File: config.mk
export PLATFORM = asap7
export DESIGN_NAME = dino_hit_judge
export DESIGN_NICKNAME = d
export VERILOG_FILES = /design/src/rtl/dino_pkg.sv /design/src/rtl/dino_box_overlap.sv /design/src/rtl/dino_hit_judge.sv
export SDC_FILE = /design/constraint.sdc
export NUM_CORES = 1
export LEC_CHECK = 0
export BUFFER_PORTS_ARGS = -buffer_cell BUFx4_ASAP7_75t_R
export CORE_UTILIZATION = 48
export CORNER = TC
export DETAILED_ROUTE_END_ITERATION = 8
export PLACE_DENSITY = 0.75
export SLEW_MARGIN = 20
export SYNTH_ARGS = -nofsm -noshare
export SYNTH_HDL_FRONTEND = slang
export SYNTH_SLANG_ARGS = --single-unit
File: constraint.sdc
# times in ps, capacitances in fF
create_clock -name game_clk -period 770 [get_ports game_clk]
set_input_delay 77 -clock game_clk [delete_from_list [all_inputs] [get_ports game_clk]]
set_output_delay 77 -clock game_clk [all_outputs]
set_load 2 [all_outputs]
File: src/rtl/dino_pkg.sv
// Shared constants, type codes and obstacle hitbox table for the dino game judge.
package dino_pkg;

  localparam int DINO_X    = 40;
  localparam int DINO_W    = 20;
  localparam int DINO_H    = 22;
  localparam int GROUND_Y  = 200;
  localparam int GB        = GROUND_Y + DINO_H;
  localparam int SCORE_DIV = 4;
  localparam int DIV_W     = (SCORE_DIV > 1) ? $clog2(SCORE_DIV) : 1;

  typedef enum logic [2:0] {
    LOW_BIRD     = 3'd0,
    HIGH_BIRD    = 3'd1,
    SMALL_CACTUS = 3'd2,
    MANY_CACTUS  = 3'd3,
    BIG_CACTUS   = 3'd4,
    NOTHING      = 3'd5
  } obj_type_t;

  typedef enum logic [1:0] {
    ST_IDLE = 2'd0,
    ST_RUN  = 2'd1,
    ST_OVER = 2'd2
  } game_state_t;

  // Vertical extents are stored as distances above the ground line GB.
  typedef struct packed {
    logic       valid;
    logic [9:0] w;
    logic [9:0] top_off;
    logic [9:0] bot_off;
  } hitbox_t;

  function automatic hitbox_t hitbox_of(input logic [2:0] t);
    hitbox_t hb;
    hb = '0;
    case (obj_type_t'(t))
      SMALL_CACTUS: hb = '{valid: 1'b1, w: 10'd10, top_off: 10'd20, bot_off: 10'd0};
      MANY_CACTUS:  hb = '{valid: 1'b1, w: 10'd26, top_off: 10'd20, bot_off: 10'd0};
      BIG_CACTUS:   hb = '{valid: 1'b1, w: 10'd14, top_off: 10'd30, bot_off: 10'd0};
      LOW_BIRD:     hb = '{valid: 1'b1, w: 10'd20, top_off: 10'd30, bot_off: 10'd14};
      HIGH_BIRD:    hb = '{valid: 1'b1, w: 10'd20, top_off: 10'd50, bot_off: 10'd34};
      default:      hb = '0;
    endcase
    return hb;
  endfunction

endpackage

File: src/rtl/dino_box_overlap.sv
// Combinational test of the dino hitbox against one obstacle slot.
module dino_box_overlap
  import dino_pkg::*;
(
  input  logic [8:0] dino_pos,
  input  logic [8:0] pos,
  input  logic [2:0] obj_type,
  input  logic       en,
  output logic       hit
);

  hitbox_t    hb;
  logic [9:0] dino_top, dino_bot, obj_l, obj_r, box_top, box_bot;
  logic       x_ovl, y_ovl;

  // 10-bit sums so a low dino or a right-edge obstacle cannot wrap.
  assign hb       = hitbox_of(obj_type);
  assign dino_top = {1'b0, dino_pos};
  assign dino_bot = dino_top + 10'(DINO_H);
  assign obj_l    = {1'b0, pos};
  assign obj_r    = obj_l + hb.w;
  assign box_top  = 10'(GB) - hb.top_off;
  assign box_bot  = 10'(GB) - hb.bot_off;

  assign x_ovl = (obj_l < 10'(DINO_X + DINO_W)) && (obj_r > 10'(DINO_X));
  assign y_ovl = (dino_top < box_bot) && (dino_bot > box_top);
  assign hit   = en && hb.valid && x_ovl && y_ovl;

endmodule

File: src/rtl/dino_hit_judge.sv
// Game FSM, round-robin collision scan and BCD score for the dino game.
// Define DINO_HIGH_SCORE_EN to keep a high score across restarts.
module dino_hit_judge
  import dino_pkg::*;
(
  input  logic        game_clk,
  input  logic        rst,
  input  logic        start,
  input  logic [8:0]  dino_pos,
  input  logic [8:0]  danger_pos1,
  input  logic [8:0]  danger_pos2,
  input  logic [8:0]  danger_pos3,
  input  logic [2:0]  danger_type1,
  input  logic [2:0]  danger_type2,
  input  logic [2:0]  danger_type3,
  input  logic        danger_en1,
  input  logic        danger_en2,
  input  logic        danger_en3,
  output logic        run_en,
  output logic        game_over,
  output logic [1:0]  game_state,
  output logic [1:0]  hit_slot,
  output logic [15:0] score,
  output logic [15:0] high_score
);

  game_state_t      state, next_state;
  logic [1:0]       scan_idx;
  logic [DIV_W-1:0] div_cnt;
  logic [8:0]       sel_pos;
  logic [2:0]       sel_type;
  logic             sel_en;
  logic             slot_hit;
  logic             start_run;
  logic [15:0]      score_inc;
  logic             inc_carry;

  // NOTE: every always_comb output gets a default first so no path leaves it unassigned (no latch).
  always_comb begin
    sel_pos  = danger_pos1;
    sel_type = danger_type1;
    sel_en   = danger_en1;
    case (scan_idx)
      2'd1: begin
        sel_pos  = danger_pos2;
        sel_type = danger_type2;
        sel_en   = danger_en2;
      end
      2'd2: begin
        sel_pos  = danger_pos3;
        sel_type = danger_type3;
        sel_en   = danger_en3;
      end
      default: ;
    endcase
  end

  dino_box_overlap u_overlap (
    .dino_pos (dino_pos),
    .pos      (sel_pos),
    .obj_type (sel_type),
    .en       (sel_en),
    .hit      (slot_hit)
  );

  // NOTE: state registers use non-blocking assignments so all flops sample pre-edge values.
  always_ff @(posedge game_clk or posedge rst) begin
    if (rst) state <= ST_IDLE;
    else     state <= next_state;
  end

  always_comb begin
    next_state = state;
    case (state)
      ST_IDLE: if (start)    next_state = ST_RUN;
      ST_RUN:  if (slot_hit) next_state = ST_OVER;
      ST_OVER: if (start)    next_state = ST_RUN;
      default:               next_state = ST_IDLE;
    endcase
  end

  always_comb begin
    run_en     = (state == ST_RUN);
    game_over  = (state == ST_OVER);
    game_state = state;
  end

  assign start_run = start && (state != ST_RUN);

  // Ripple BCD increment, held at 9999.
  always_comb begin
    score_inc = score;
    inc_carry = (score != 16'h9999);
    for (int d = 0; d < 4; d++) begin
      if (inc_carry) begin
        if (score[d*4 +: 4] == 4'd9) begin
          score_inc[d*4 +: 4] = 4'd0;
        end else begin
          score_inc[d*4 +: 4] = score[d*4 +: 4] + 4'd1;
          inc_carry           = 1'b0;
        end
      end
    end
  end

  // A hit freezes scan, divider and score on the edge that enters OVER.
  always_ff @(posedge game_clk or posedge rst) begin
    if (rst) begin
      scan_idx <= 2'd0;
      div_cnt  <= '0;
      score    <= 16'h0000;
      hit_slot <= 2'd3;
    end else if (start_run) begin
      scan_idx <= 2'd0;
      div_cnt  <= '0;
      score    <= 16'h0000;
      hit_slot <= 2'd3;
    end else if (state == ST_RUN) begin
      if (slot_hit) begin
        hit_slot <= scan_idx;
      end else begin
        scan_idx <= (scan_idx == 2'd2) ? 2'd0 : scan_idx + 2'd1;
        if (div_cnt == DIV_W'(SCORE_DIV - 1)) begin
          div_cnt <= '0;
          score   <= score_inc;
        end else begin
          div_cnt <= div_cnt + DIV_W'(1);
        end
      end
    end
  end

`ifdef DINO_HIGH_SCORE_EN
  logic [15:0] high_q;

  // BCD codes order the same as their decimal values, so a plain compare works.
  always_ff @(posedge game_clk or posedge rst) begin
    if (rst)                                                  high_q <= 16'h0000;
    else if ((state == ST_RUN) && slot_hit && (score > high_q)) high_q <= score;
  end

  assign high_score = high_q;
`else
  assign high_score = 16'h0000;
`endif

endmodule

File: asap7_excerpts/config.mk
# From asap7/config.mk (excerpt)
# The design's config.mk overrides what is set with ?=.
export DONT_USE_CELLS          = *x1p*_ASAP7* *xp*_ASAP7*
export DONT_USE_CELLS          += SDF* ICG*
export MIN_ROUTING_LAYER       ?= M2
export MIN_CLK_ROUTING_LAYER   ?= M4
export MAX_ROUTING_LAYER       ?= M7
File: asap7_excerpts/tech.lef
# From asap7/lef/asap7_tech_1x_201209.lef (excerpt)
LAYER M2
  TYPE ROUTING ;
  DIRECTION HORIZONTAL ;
  WIDTH 0.018 ;
  PITCH 0.045 0.036 ;
END M2
LAYER M3
  TYPE ROUTING ;
  DIRECTION VERTICAL ;
  PITCH 0.036 ;
  WIDTH 0.018 ;
END M3
LAYER M4
  TYPE ROUTING ;
  DIRECTION HORIZONTAL ;
  PITCH 0.048 ;
  WIDTH 0.024 ;
END M4
LAYER M5
  TYPE ROUTING ;
  DIRECTION VERTICAL ;
  PITCH 0.048 ;
  WIDTH 0.024 ;
END M5
LAYER M6
  TYPE ROUTING ;
  DIRECTION HORIZONTAL ;
  PITCH 0.064 ;
  WIDTH 0.032 ;
END M6
LAYER M7
  TYPE ROUTING ;
  DIRECTION VERTICAL ;
  PITCH 0.064 ;
  WIDTH 0.032 ;
  TYPE ROUTING ;
  DIRECTION VERTICAL ;
END M7
# From asap7/lef/asap7sc7p5t_28_R_1x_220121a.lef (excerpt)
SITE asap7sc7p5t
  CLASS CORE ;
  SIZE 0.054 BY 0.270 ;
END asap7sc7p5t
File: asap7_excerpts/setRC.tcl
# From asap7/setRC.tcl (excerpt)
# Resistance in kohm and capacitance in fF, per um of wire. Final timing uses extracted values instead.
set_layer_rc -layer M2 -resistance 4.62311E-02 -capacitance 1.84542E-01
set_layer_rc -layer M3 -resistance 3.63251E-02 -capacitance 1.53955E-01
set_layer_rc -layer M4 -resistance 2.03083E-02 -capacitance 1.89434E-01
set_layer_rc -layer M5 -resistance 1.93005E-02 -capacitance 1.71593E-01
set_layer_rc -layer M6 -resistance 1.18619E-02 -capacitance 1.76146E-01
set_layer_rc -layer M7 -resistance 1.25311E-02 -capacitance 1.47030E-01
set_wire_rc -signal -resistance 3.23151E-02 -capacitance 1.73323E-01
set_wire_rc -clock -resistance 5.13971E-02 -capacitance 1.44549E-01
File: asap7_excerpts/cells.lib
/* An excerpt, not the whole library; the values are those that the flow read. It holds, for a
   selection of cell families, the type with the most total area after synthesis (run 1). It also
   covers part of the worst setup path after layout (run 1). Some of that path's arcs have their
   delay table, in full. Further tables are examples, with their first few index points only. Units
   and nominal conditions, the same in each file, are given once. Everything else is left out. */
/* asap7/lib/NLDM/asap7sc7p5t_AO_RVT_TT_nldm_211120.lib.gz */
library (asap7sc7p5t_AO_RVT_TT_nldm_211120) {
  delay_model : table_lookup;
  capacitive_load_unit (1,ff);
  leakage_power_unit : "1pW";
  time_unit : "1ps";
  voltage_unit : "1V";
  input_threshold_pct_fall : 50;
  input_threshold_pct_rise : 50;
  nom_temperature : 25;
  nom_voltage : 0.7;
  output_threshold_pct_fall : 50;
  output_threshold_pct_rise : 50;
  slew_lower_threshold_pct_fall : 10;
  slew_lower_threshold_pct_rise : 10;
  slew_upper_threshold_pct_fall : 90;
  slew_upper_threshold_pct_rise : 90;
  operating_conditions (PVT_0P7V_25C) {
    process : 1;
    temperature : 25;
    voltage : 0.7;
  }
  lu_table_template (delay_template_7x7_x1) {
    variable_1 : input_net_transition;
    variable_2 : total_output_net_capacitance;
  }
  cell (AO211x2_ASAP7_75t_R) {
    area : 0.23328;
    leakage_power () {
      value : 187.765;
    }
    pin (Y) {
      direction : output;
      function : "(A1 * A2) + (B) + (C)";
      max_capacitance : 92.16;
    }
    pin (A1) {
      direction : input;
      capacitance : 0.904652;
    }
    pin (A2) {
      direction : input;
      capacitance : 0.85239;
    }
    pin (B) {
      direction : input;
      capacitance : 0.820134;
    }
    pin (C) {
      direction : input;
      capacitance : 0.859869;
    }
  }
  cell (AO31x2_ASAP7_75t_R) {
    area : 0.23328;
    pin (Y) {
      direction : output;
      function : "(A1 * A2 * A3) + (B)";
      max_capacitance : 92.16;
      timing () {
        related_pin : "A2";
        timing_sense : positive_unate;
        timing_type : combinational;
        cell_fall (delay_template_7x7_x1) {
          index_1 ("5, 10, 20, 40, 80, 160, 320");
          index_2 ("1.44, 2.88, 5.76, 11.52, 23.04, 46.08, 92.16");
          values ( \
            "19.2053, 22.2442, 27.489, 37.149, 55.9839, 93.4602, 168.312", \
            "20.5627, 23.6181, 28.8568, 38.5307, 57.3694, 94.8447, 169.697", \
            "23.1091, 26.1493, 31.396, 41.0795, 59.9223, 97.4004, 172.253", \
            "27.3031, 30.4439, 35.7997, 45.5351, 64.392, 101.876, 176.735", \
            "33.2412, 36.5244, 42.0206, 51.8879, 70.854, 108.359, 183.213", \
            "41.5064, 45.0756, 50.7861, 60.8086, 79.8137, 117.386, 192.273", \
            "52.9765, 57.0121, 63.2425, 73.5719, 92.6896, 130.263, 205.244" \
          );
        }
      }
    }
    pin (A1) {
      direction : input;
      capacitance : 1.10756;
    }
    pin (A2) {
      direction : input;
      capacitance : 1.03094;
    }
    pin (A3) {
      direction : input;
      capacitance : 1.02065;
    }
    pin (B) {
      direction : input;
      capacitance : 0.911775;
    }
  }
}
/* asap7/lib/NLDM/asap7sc7p5t_OA_RVT_TT_nldm_211120.lib.gz */
library (asap7sc7p5t_OA_RVT_TT_nldm_211120) {
  cell (OA211x2_ASAP7_75t_R) {
    area : 0.11664;
    leakage_power () {
      value : 158.446;
    }
    pin (Y) {
      direction : output;
      function : "(A1 * B * C) + (A2 * B * C)";
      max_capacitance : 92.16;
    }
    pin (A1) {
      direction : input;
      capacitance : 0.488092;
    }
    pin (A2) {
      direction : input;
      capacitance : 0.516908;
    }
    pin (B) {
      direction : input;
      capacitance : 0.393812;
    }
    pin (C) {
      direction : input;
      capacitance : 0.404454;
    }
  }
}
/* asap7/lib/NLDM/asap7sc7p5t_SEQ_RVT_TT_nldm_220123.lib */
library (asap7sc7p5t_SEQ_RVT_TT_nldm_220123) {
  power_lut_template (passive_power_template_7x1) {
    variable_1 : input_transition_time;
  }
  cell (DFFASRHQNx1_ASAP7_75t_R) {
    area : 0.37908;
    leakage_power () {
      value : 288.555;
    }
    pin (QN) {
      direction : output;
      function : "IQN";
      max_capacitance : 46.08;
    }
    pin (CLK) {
      direction : input;
      capacitance : 0.462899;
      internal_power () {
        when : "(!D * !RESETN * !SETN * !QN)";
        rise_power (passive_power_template_7x1) {
          index_1 ("5, 10, 20");
          values ( \
            "0.267014, 0.264108, 0.259228" \
          );
        }
      }
    }
    pin (D) {
      direction : input;
      capacitance : 0.561679;
    }
    pin (RESETN) {
      direction : input;
      capacitance : 0.73979;
    }
    pin (SETN) {
      direction : input;
      capacitance : 1.07945;
    }
    ff (IQN,IQNN) {
      clear : "!SETN";
      clocked_on : "CLK";
      next_state : "!D";
      preset : "!RESETN";
    }
  }
}
/* asap7/lib/NLDM/asap7sc7p5t_SIMPLE_RVT_TT_nldm_211120.lib.gz */
library (asap7sc7p5t_SIMPLE_RVT_TT_nldm_211120) {
  lu_table_template (delay_template_7x7_x1) {
    variable_1 : input_net_transition;
    variable_2 : total_output_net_capacitance;
  }
  cell (AND4x1_ASAP7_75t_R) {
    area : 0.10206;
    pin (Y) {
      direction : output;
      function : "(A * B * C * D)";
      max_capacitance : 46.08;
      timing () {
        related_pin : "D";
        timing_sense : positive_unate;
        timing_type : combinational;
        cell_fall (delay_template_7x7_x1) {
          index_1 ("5, 10, 20, 40, 80, 160, 320");
          index_2 ("0.72, 1.44, 2.88, 5.76, 11.52, 23.04, 46.08");
          values ( \
            "15.9667, 18.724, 23.6997, 33.2189, 51.9858, 89.3761, 164.014", \
            "17.7459, 20.509, 25.4792, 35.0057, 53.7801, 91.169, 165.809", \
            "21.4189, 24.1359, 29.1128, 38.6305, 57.4073, 94.7998, 169.442", \
            "27.3522, 30.1761, 35.2053, 44.7367, 63.535, 100.932, 175.578", \
            "35.3536, 38.3396, 43.4464, 53.0912, 71.9501, 109.356, 183.979", \
            "46.1937, 49.467, 54.837, 64.4967, 83.3418, 120.844, 195.547", \
            "60.5173, 64.2591, 70.095, 79.9911, 98.8349, 136.101, 210.823" \
          );
        }
      }
    }
    pin (A) {
      direction : input;
      capacitance : 0.59462;
    }
    pin (B) {
      direction : input;
      capacitance : 0.552521;
    }
    pin (C) {
      direction : input;
      capacitance : 0.549304;
    }
    pin (D) {
      direction : input;
      capacitance : 0.567779;
    }
  }
  cell (NAND2x1_ASAP7_75t_R) {
    area : 0.08748;
    leakage_power () {
      value : 91.2355;
    }
    pin (Y) {
      direction : output;
      function : "(!A) + (!B)";
      max_capacitance : 46.08;
    }
    pin (A) {
      direction : input;
      capacitance : 0.990183;
    }
    pin (B) {
      direction : input;
      capacitance : 0.990331;
    }
  }
  cell (OR3x1_ASAP7_75t_R) {
    area : 0.08748;
    pin (Y) {
      direction : output;
      function : "(A) + (B) + (C)";
      max_capacitance : 46.08;
      timing () {
        related_pin : "C";
        timing_sense : positive_unate;
        timing_type : combinational;
        cell_fall (delay_template_7x7_x1) {
          index_1 ("5, 10, 20, 40, 80, 160, 320");
          index_2 ("0.72, 1.44, 2.88, 5.76, 11.52, 23.04, 46.08");
          values ( \
            "27.9606, 31.5357, 37.4773, 47.77, 66.8839, 104.335, 178.991", \
            "29.074, 32.6708, 38.621, 48.8835, 68.0187, 105.477, 180.134", \
            "31.1625, 34.7543, 40.6799, 50.9759, 70.111, 107.56, 182.219", \
            "34.8504, 38.4776, 44.4442, 54.7112, 73.8859, 111.315, 185.969", \
            "40.131, 43.9123, 50.0861, 60.5315, 79.814, 117.305, 191.944", \
            "47.9471, 51.9898, 58.5046, 69.3361, 88.8213, 126.511, 201.259", \
            "60.1479, 64.6324, 71.6151, 82.9485, 102.859, 140.383, 215.225" \
          );
        }
      }
    }
    pin (A) {
      direction : input;
      capacitance : 0.591509;
    }
    pin (B) {
      direction : input;
      capacitance : 0.553062;
    }
    pin (C) {
      direction : input;
      capacitance : 0.553348;
    }
  }
}
# ---- Use of the excerpt's cells after synthesis (run 1)
# cell_type n area_um2
set synth_cell_usage {}
lappend synth_cell_usage {DFFASRHQNx1 24 9.098}
lappend synth_cell_usage {OA211x2 28 3.266}
lappend synth_cell_usage {NAND2x1 27 2.362}
lappend synth_cell_usage {AO211x2 10 2.333}
lappend synth_cell_usage {OR3x1 13 1.137}
lappend synth_cell_usage {AND4x1 7 0.714}
lappend synth_cell_usage {AO31x2 1 0.233}
lappend synth_cell_usage {{types not in the excerpt (35)} 245 23.036}
lappend synth_cell_usage {total 355 42.180}

# ---- Slew, load and delay along the final worst setup path (run 1)
# With extracted wires. A load is pins plus wire; the timer also models wire resistance, so a delay can differ from the table's value at that load.
dict set report layout_path_start {
  kind {register to register}
  launch_clk_at_ps 49.1
}
# cell_type arc edges input_wire_delay_ps in_slew_ps output_load_fF arc_delay_ps t_out_ps
set layout_arcs {}
lappend layout_arcs {DFFASRHQNx1 {CLK to QN} {rise to fall} 0.0 39.4 19.98 139.1 188.2}
lappend layout_arcs {INVx5 {A to Y} {fall to rise} 1.7 157.8 12.47 47.8 237.7}
lappend layout_arcs {AO211x2 {A1 to Y} {rise to rise} 1.6 59.1 6.58 54.8 294.2}
lappend layout_arcs {AOI22x1 {B2 to Y} {rise to fall} 0.4 36.4 6.08 34.5 329.2}
lappend layout_arcs {AO31x2 {A2 to Y} {fall to fall} 1.6 50.6 2.50 31.1 361.9}
lappend layout_arcs {OR5x1 {D to Y} {fall to fall} 0.2 13.7 2.02 53.9 416.1}
lappend layout_arcs {OR3x1 {C to Y} {fall to fall} 0.1 26.2 0.69 32.1 448.3}
lappend layout_arcs {AND4x1 {D to Y} {fall to fall} 0.1 12.5 7.01 39.5 487.9}
lappend layout_arcs {AO21x1 {A1 to Y} {fall to fall} 0.5 53.3 5.30 48.8 537.2}
lappend layout_arcs {OR3x1 {C to Y} {fall to fall} 0.7 42.5 1.27 37.9 575.9}
lappend layout_arcs {OAI21x1 {B to Y} {fall to rise} 0.0 16.9 0.60 8.9 584.9}
dict set report layout_path_end {
  arrival_ps 584.9
  t_required_ps 803.4
  setup_slack_ps 218.5
}

==> out/metrics.yaml, run 1 <==
fillers: 480
grt_pass1_vias: 3227
core_area_sq_um: 85.8
ys_async_sr_fraction_pct: 100
synth.distinct_cells: 42
cts_tree: "built"
tns_ps: 0
cts_setup_buffers: 0
drtIter0Drc: 133
n_antenna_cell: 0
die-area_sq_um: 129
startpoint_type: "register"
netlist.area_leader.share_pct: 21.6
ir_drop_uv: 1710
first_pass_iters: 4
drive_above_1_share_pct: 38.7
initial_core_util_pct: 49.2
synth_ff_type: "DFFASRHQNx1"
drtAntennaViolNets: 0
grt_usage_pct: 8.32
holdWs_ps: 58.5
synth_seq_cells: 24
h-tree-depth: 1
synth_cells: 355
fp.dieH_microns: 11.4
postCtsHoldBufs: 0
criticalPathCategory: "register to register"
area_delta_synth_final_pct: 20.4
yosysSeqAreaShare_pct: 21.6
clock_path_buffers: 2
outcome: "finished, final reports clean"
rsz0062_at_grt: "false"
drv_slew: 0
synth_top_area_cell: "DFFASRHQNx1"
fin_worst_skew_ps: 5.44
clock_latency_ps: 50
synth.avg_cell_area_sq_um: 0.119
fmax_mhz: 1810
required_ps: 803
vias_per_cell: 7.04
arrival_ps: 585
wl_per_cell_microns: 1.76
finalNetCount: 491
grt_overflow_total: 0
grt_max_degree: 25
tightestPinTransition_ps: 218
cts.sinks: 24
final.period_utilization_pct: 71.6
wl_microns: 890
dpl.hpwl_microns: 721
powerDensity_nw_per_um2: 6050
yosys_warnings: 1
post_cts_resized: 0
fin_crit_ps: 551
drv_cap: 0
max_slew_margin_pct: 31.8
worst_slack_ps: 219
drc: 0
m2_usage_pct: 19.8
grt_pass1_wl_mm: 1.43
fp.dieW_microns: 11.4
critPathCaptureType: "register"
path_max_fanout: 24
numCtsBuffers: 3
boundaryPins: 89
netlist_area_sq_um: 42.2
hold_class: "input port to register"
gp_congestion: 0.574
p_leak_nw: 39.4
vias: 3569
finalSetupViolations: 0
port_buffers: 72
clkTransAtPathRegs_ps: 39
yosys.cell_count.top_type: "INVx1"
gr-usage-m4_pct: 3.35
grtUsagem3_pct: 15.5
fp-row-count: 34
place_ws_ps: 221
root_buffer: "BUFx2"
hold_viol: 0
rrSetupSlack_ps: 219
ys_top_cells_by_area: "DFFASRHQNx1, OA211x2, NAND2x1"
grt-busiest-layer: "M2"
synthTopCellsByCount: "INVx1, OA211x2, NAND2x1, AO21x1"
## report_power, final
group / leakage [nW] / switching (mW) / internal, mW
Sequential: 3.98 / 0.0182 / 0.0438
Combinational: 35.0 / 0.119 / 0.107
Clock: 0.443 / 0.0112 / 0.00840
Total: 39.4 / 0.148 / 0.159
## layout make-up
type | instances | area [sq um] | area share, %
Sequential cell | 24 | 9.10 | 17.9
Multi-Input combinational cell | 252 | 28.0 | 55.2
Tie cell | 40 | 1.75 | 3.45
Inverter | 46 | 2.08 | 4.11
Timing Repair Buffer | 73 | 7.44 | 14.6
Tap cell | 68 | 1.98 | 3.91
Clock buffer | 4 | 0.394 | 0.775
## through the flow
stage          power [mW]  instance area [sq um]  cells  utilization, %
2_1_floorplan       0.264                   43.8    393               -
3_3_place_gp        0.285                   50.4    503            58.7
3_5_place_dp        0.288                   50.4    503            58.7
4_1_cts             0.307                   50.8    507            59.2
5_1_grt             0.320                   50.8    507            59.2
6_report            0.307                   50.8    507            59.2
## critical path, cell delays in order, from the launching register on
cell	delay, ps
DFFASRHQNx1	139
INVx5	48
AO211x2	55
AOI22x1	35
AO31x2	31
OR5x1	54
OR3x1	32
AND4x1	40
AO21x1	49
OR3x1	38
OAI21x1	9
## kinds of logic after synthesis
| group | after synthesis | synth area share, % |
|---|---|---|
| AOI/OAI and AO/OA | 116 | 34.5 |
| xor gates and xnor gates | 5 | 1.90 |
| buffers and inverters | 77 | 11.8 |
| DFF | 24 | 21.6 |
| other | 2 | 0.207 |
| and+or+nand+nor | 131 | 30.0 |
## final timing paths
check                            start       endpoint  cells after the start
max in group asynchronous          rst    hit_slot[1]                      2
min in group asynchronous          rst      score[15]                      2
min                              start  game_state[0]                      3
min reg2reg                   score[4]       score[4]                      1
max                        scan_idx[1]    scan_idx[0]                     10
max reg2reg                scan_idx[1]    scan_idx[0]                     10
## metal layers
layer | wire length [microns] | vias up | part of all wire [%]
M1 | - | 1398 | -
M2 | 334 | 1876 | 38
M3 | 405 | 251 | 46
M4 | 113 | 44 | 13
M5 | 37 | 0 | 4.2
M6 | 0 | 0 | 0
M7 | 0 | - | 0
## cell usage in the layout (no fill, tap or decap), types with 3 or more instances in the layout
master / n
BUFx4: 72
OR4x1: 15
OA21x2: 12
AO211x2: 10
BUFx2: 3
AOI21x1: 8
TIELOx1: 16
AOI211x1: 4
AND3x1: 12
OR3x1: 13
AND4x1: 7
TIEHIx1: 24
NAND3x1: 4
OR2x2: 8
OAI21x1: 10
NOR2x1: 12
AO21x1: 26
OA211x2: 28
OR5x1: 4
NOR3x1: 5
XOR2x2: 3
AND2x2: 20
NAND2x1: 27
AND5x1: 3
AO32x1: 4
INVx1: 44
DFFASRHQNx1: 24
## sequential cells by signal (all words and copies together) (netlist names)
signal,flops
div_cnt,2
game_state,2
hit_slot,2
scan_idx,2
score,16
No activity file was read; power rests on OpenSTA's default activity.
==> inputs of run 2 (changes only) <==
--- a/config.mk
+++ b/config.mk
@@ -9,7 +9,7 @@
 export CORE_UTILIZATION = 48
 export CORNER = TC
 export DETAILED_ROUTE_END_ITERATION = 8
-export PLACE_DENSITY = 0.75
+export PLACE_DENSITY = 0.77
 export SLEW_MARGIN = 20
 export SYNTH_ARGS = -nofsm -noshare
 export SYNTH_HDL_FRONTEND = slang
==> constraint.sdc (replaced) <==
# times in ps, capacitances in fF
create_clock -name game_clk -period 450 [get_ports game_clk]
set_input_delay 45 -clock game_clk [delete_from_list [all_inputs] [get_ports game_clk]]
set_output_delay 45 -clock game_clk [all_outputs]
set_load 2 [all_outputs]
==> out/metrics.yaml, run 2 (synthesis gave the netlist of run 1 again) <==
crit_family: "simple AND/OR/NAND/NOR gates"
required_ps: 487
grt_overflow_total: 0
outcome: "complete, but fails checks"
ff2ff_path_depth: 12
drive_above_1_share_pct: 44.9
clkTransAtPathRegs_ps: 46
total_power_uw: 593
grt_max_degree: 25
holdWs_ps: 19.3
fin_crit_ps: 454
grt_pass1_wl_mm: 1.51
drtAntennaViolNets: 0
grtUsagem3_pct: 17.4
tns_ps: -16.1
vias: 3727
fp.dieW_microns: 11.4
fin_area_sq_um: 54.7
crit_cells: 12
grt-busiest-layer: "M2"
fin_cells: 547
boundaryPins: 89
critPathCaptureType: "register"
cts_tree: "built"
numCtsBuffers: 3
core_area_sq_um: 85.8
dpl.hpwl_microns: 759
arrival_ps: 491
finalSetupViolations: 9
vias_per_cell: 6.81
wl_microns: 927
area_delta_synth_final_pct: 29.6
finalNetCount: 531
slowest_stage: "DFFASRHQNx1"
final.period_utilization_pct: 101
min_path_cells: 3
slowest_delay_ps: 68
drv_cap: 0
criticalPathCategory: "register to register"
drc: 0
grt_pass1_vias: 3512
powerDensity_nw_per_um2: 10800
place_area_sq_um: 53.4
wl_per_cell_microns: 1.69
tightestPinTransition_ps: 217
port_buffers: 72
clock_latency_ps: 52
worst_slack_ps: -3.78
path_max_fanout: 17
hold_viol: 0
place_ws_ps: -14.1
most-common-layout-cells: "BUFx4, INVx1, BUFx3"
first_pass_iters: 4
clock_path_buffers: 2
p_leak_nw: 45.1
grt_usage_pct: 8.77
largest_register: "score"
gr-usage-m4_pct: 3.10
initial_core_util_pct: 49.2
drtIter0Drc: 112
dp.cells: 536
path_cells: "BUFx6f > AND2x2 > AO211x2 > AND4x2 > BUFx3 > AND2x2 > AO32x1 > OR5x1 > NAND3x2 > AO211x2 > OA211x2 > AO21x1"
dr_wl_m3_microns: 434
drv_slew: 0
final_common_cell: "BUFx4"
failed_checks: "negative setup slack"
wl_m2_microns: 349
h-tree-depth: 1
startpoint_type: "register"
wl_m4_microns: 105
cts.sinks: 24
n_antenna_cell: 0
max_slew_margin_pct: 32.1
fp.dieH_microns: 11.4
ir_drop_uv: 3350
fmax_mhz: 2200
m2_usage_pct: 20.2
rsz0062_at_grt: "true"
hold_class: "input port to register"
fp-row-count: 34
fin_worst_skew_ps: 6.54
die-area_sq_um: 129
fin_util_pct: 63.8
largest_reg_flops: 16
cp_num_buf_inv: 2
root_buffer: "BUFx2"
gp_congestion: 0.598
run 2: area by class of cell:
| type | instances | area (sq um) |
|---|---|---|
| Fill cell | 493 | 31.1 |
| Timing Repair Buffer | 113 | 11.1 |
| Tie cell | 40 | 1.75 |
| Sequential cell | 24 | 9.10 |
| Multi-Input combinational cell | 252 | 28.4 |
| Tap cell | 68 | 1.98 |
| Clock buffer | 3 | 0.219 |
| Clock inverter | 1 | 0.0729 |
| Inverter | 46 | 2.08 |
run 2: worst register-to-register path, stage delays in order, from the launching register on:
cell,delay [ps]
DFFASRHQNx1,68
BUFx6f,30
AND2x2,27
AO211x2,33
AND4x2,27
BUFx3,20
AND2x2,20
AO32x1,29
OR5x1,59
NAND3x2,37
AO211x2,44
OA211x2,31
AO21x1,17
run 2: repair_timing:
| item | 4_1_cts | 5_1_grt |
|---|---|---|
| setup buffers | 1 | 6 |
| gates cloned | 0 | 0 |
| setup endpoints to repair | 18 | 19 |
| pin swaps | 4 | 2 |
| hold buffers | 0 | 0 |
| gates resized for setup | 3 | 3 |
run 2: power by group:
part | switching (mW) | internal, mW
Sequential | 0.0187 | 0.0749
Clock | 0.0203 | 0.00790
Combinational | 0.234 | 0.238
Total | 0.273 | 0.321
run 2: worst paths after layout:
| check | start | end | slack (ps) |
|---|---|---|---|
| hold reg to reg | score[4] | score[4] | 65 |
| setup reg to reg | scan_idx[1] | score[5] | -4 |
| min in group asynchronous | rst | score[9] | 50 |
| setup / recovery | scan_idx[1] | score[5] | -4 |
| hold / removal | start | game_state[0] | 19 |
| max in group asynchronous | rst | hit_slot[1] | 316 |
run 2: layer usage:
metal,share of wire (%),up-vias
M7,0,-
M6,0,0
M5,4.1,0
M4,11,45
M3,47,249
M2,38,1957
M1,-,1476
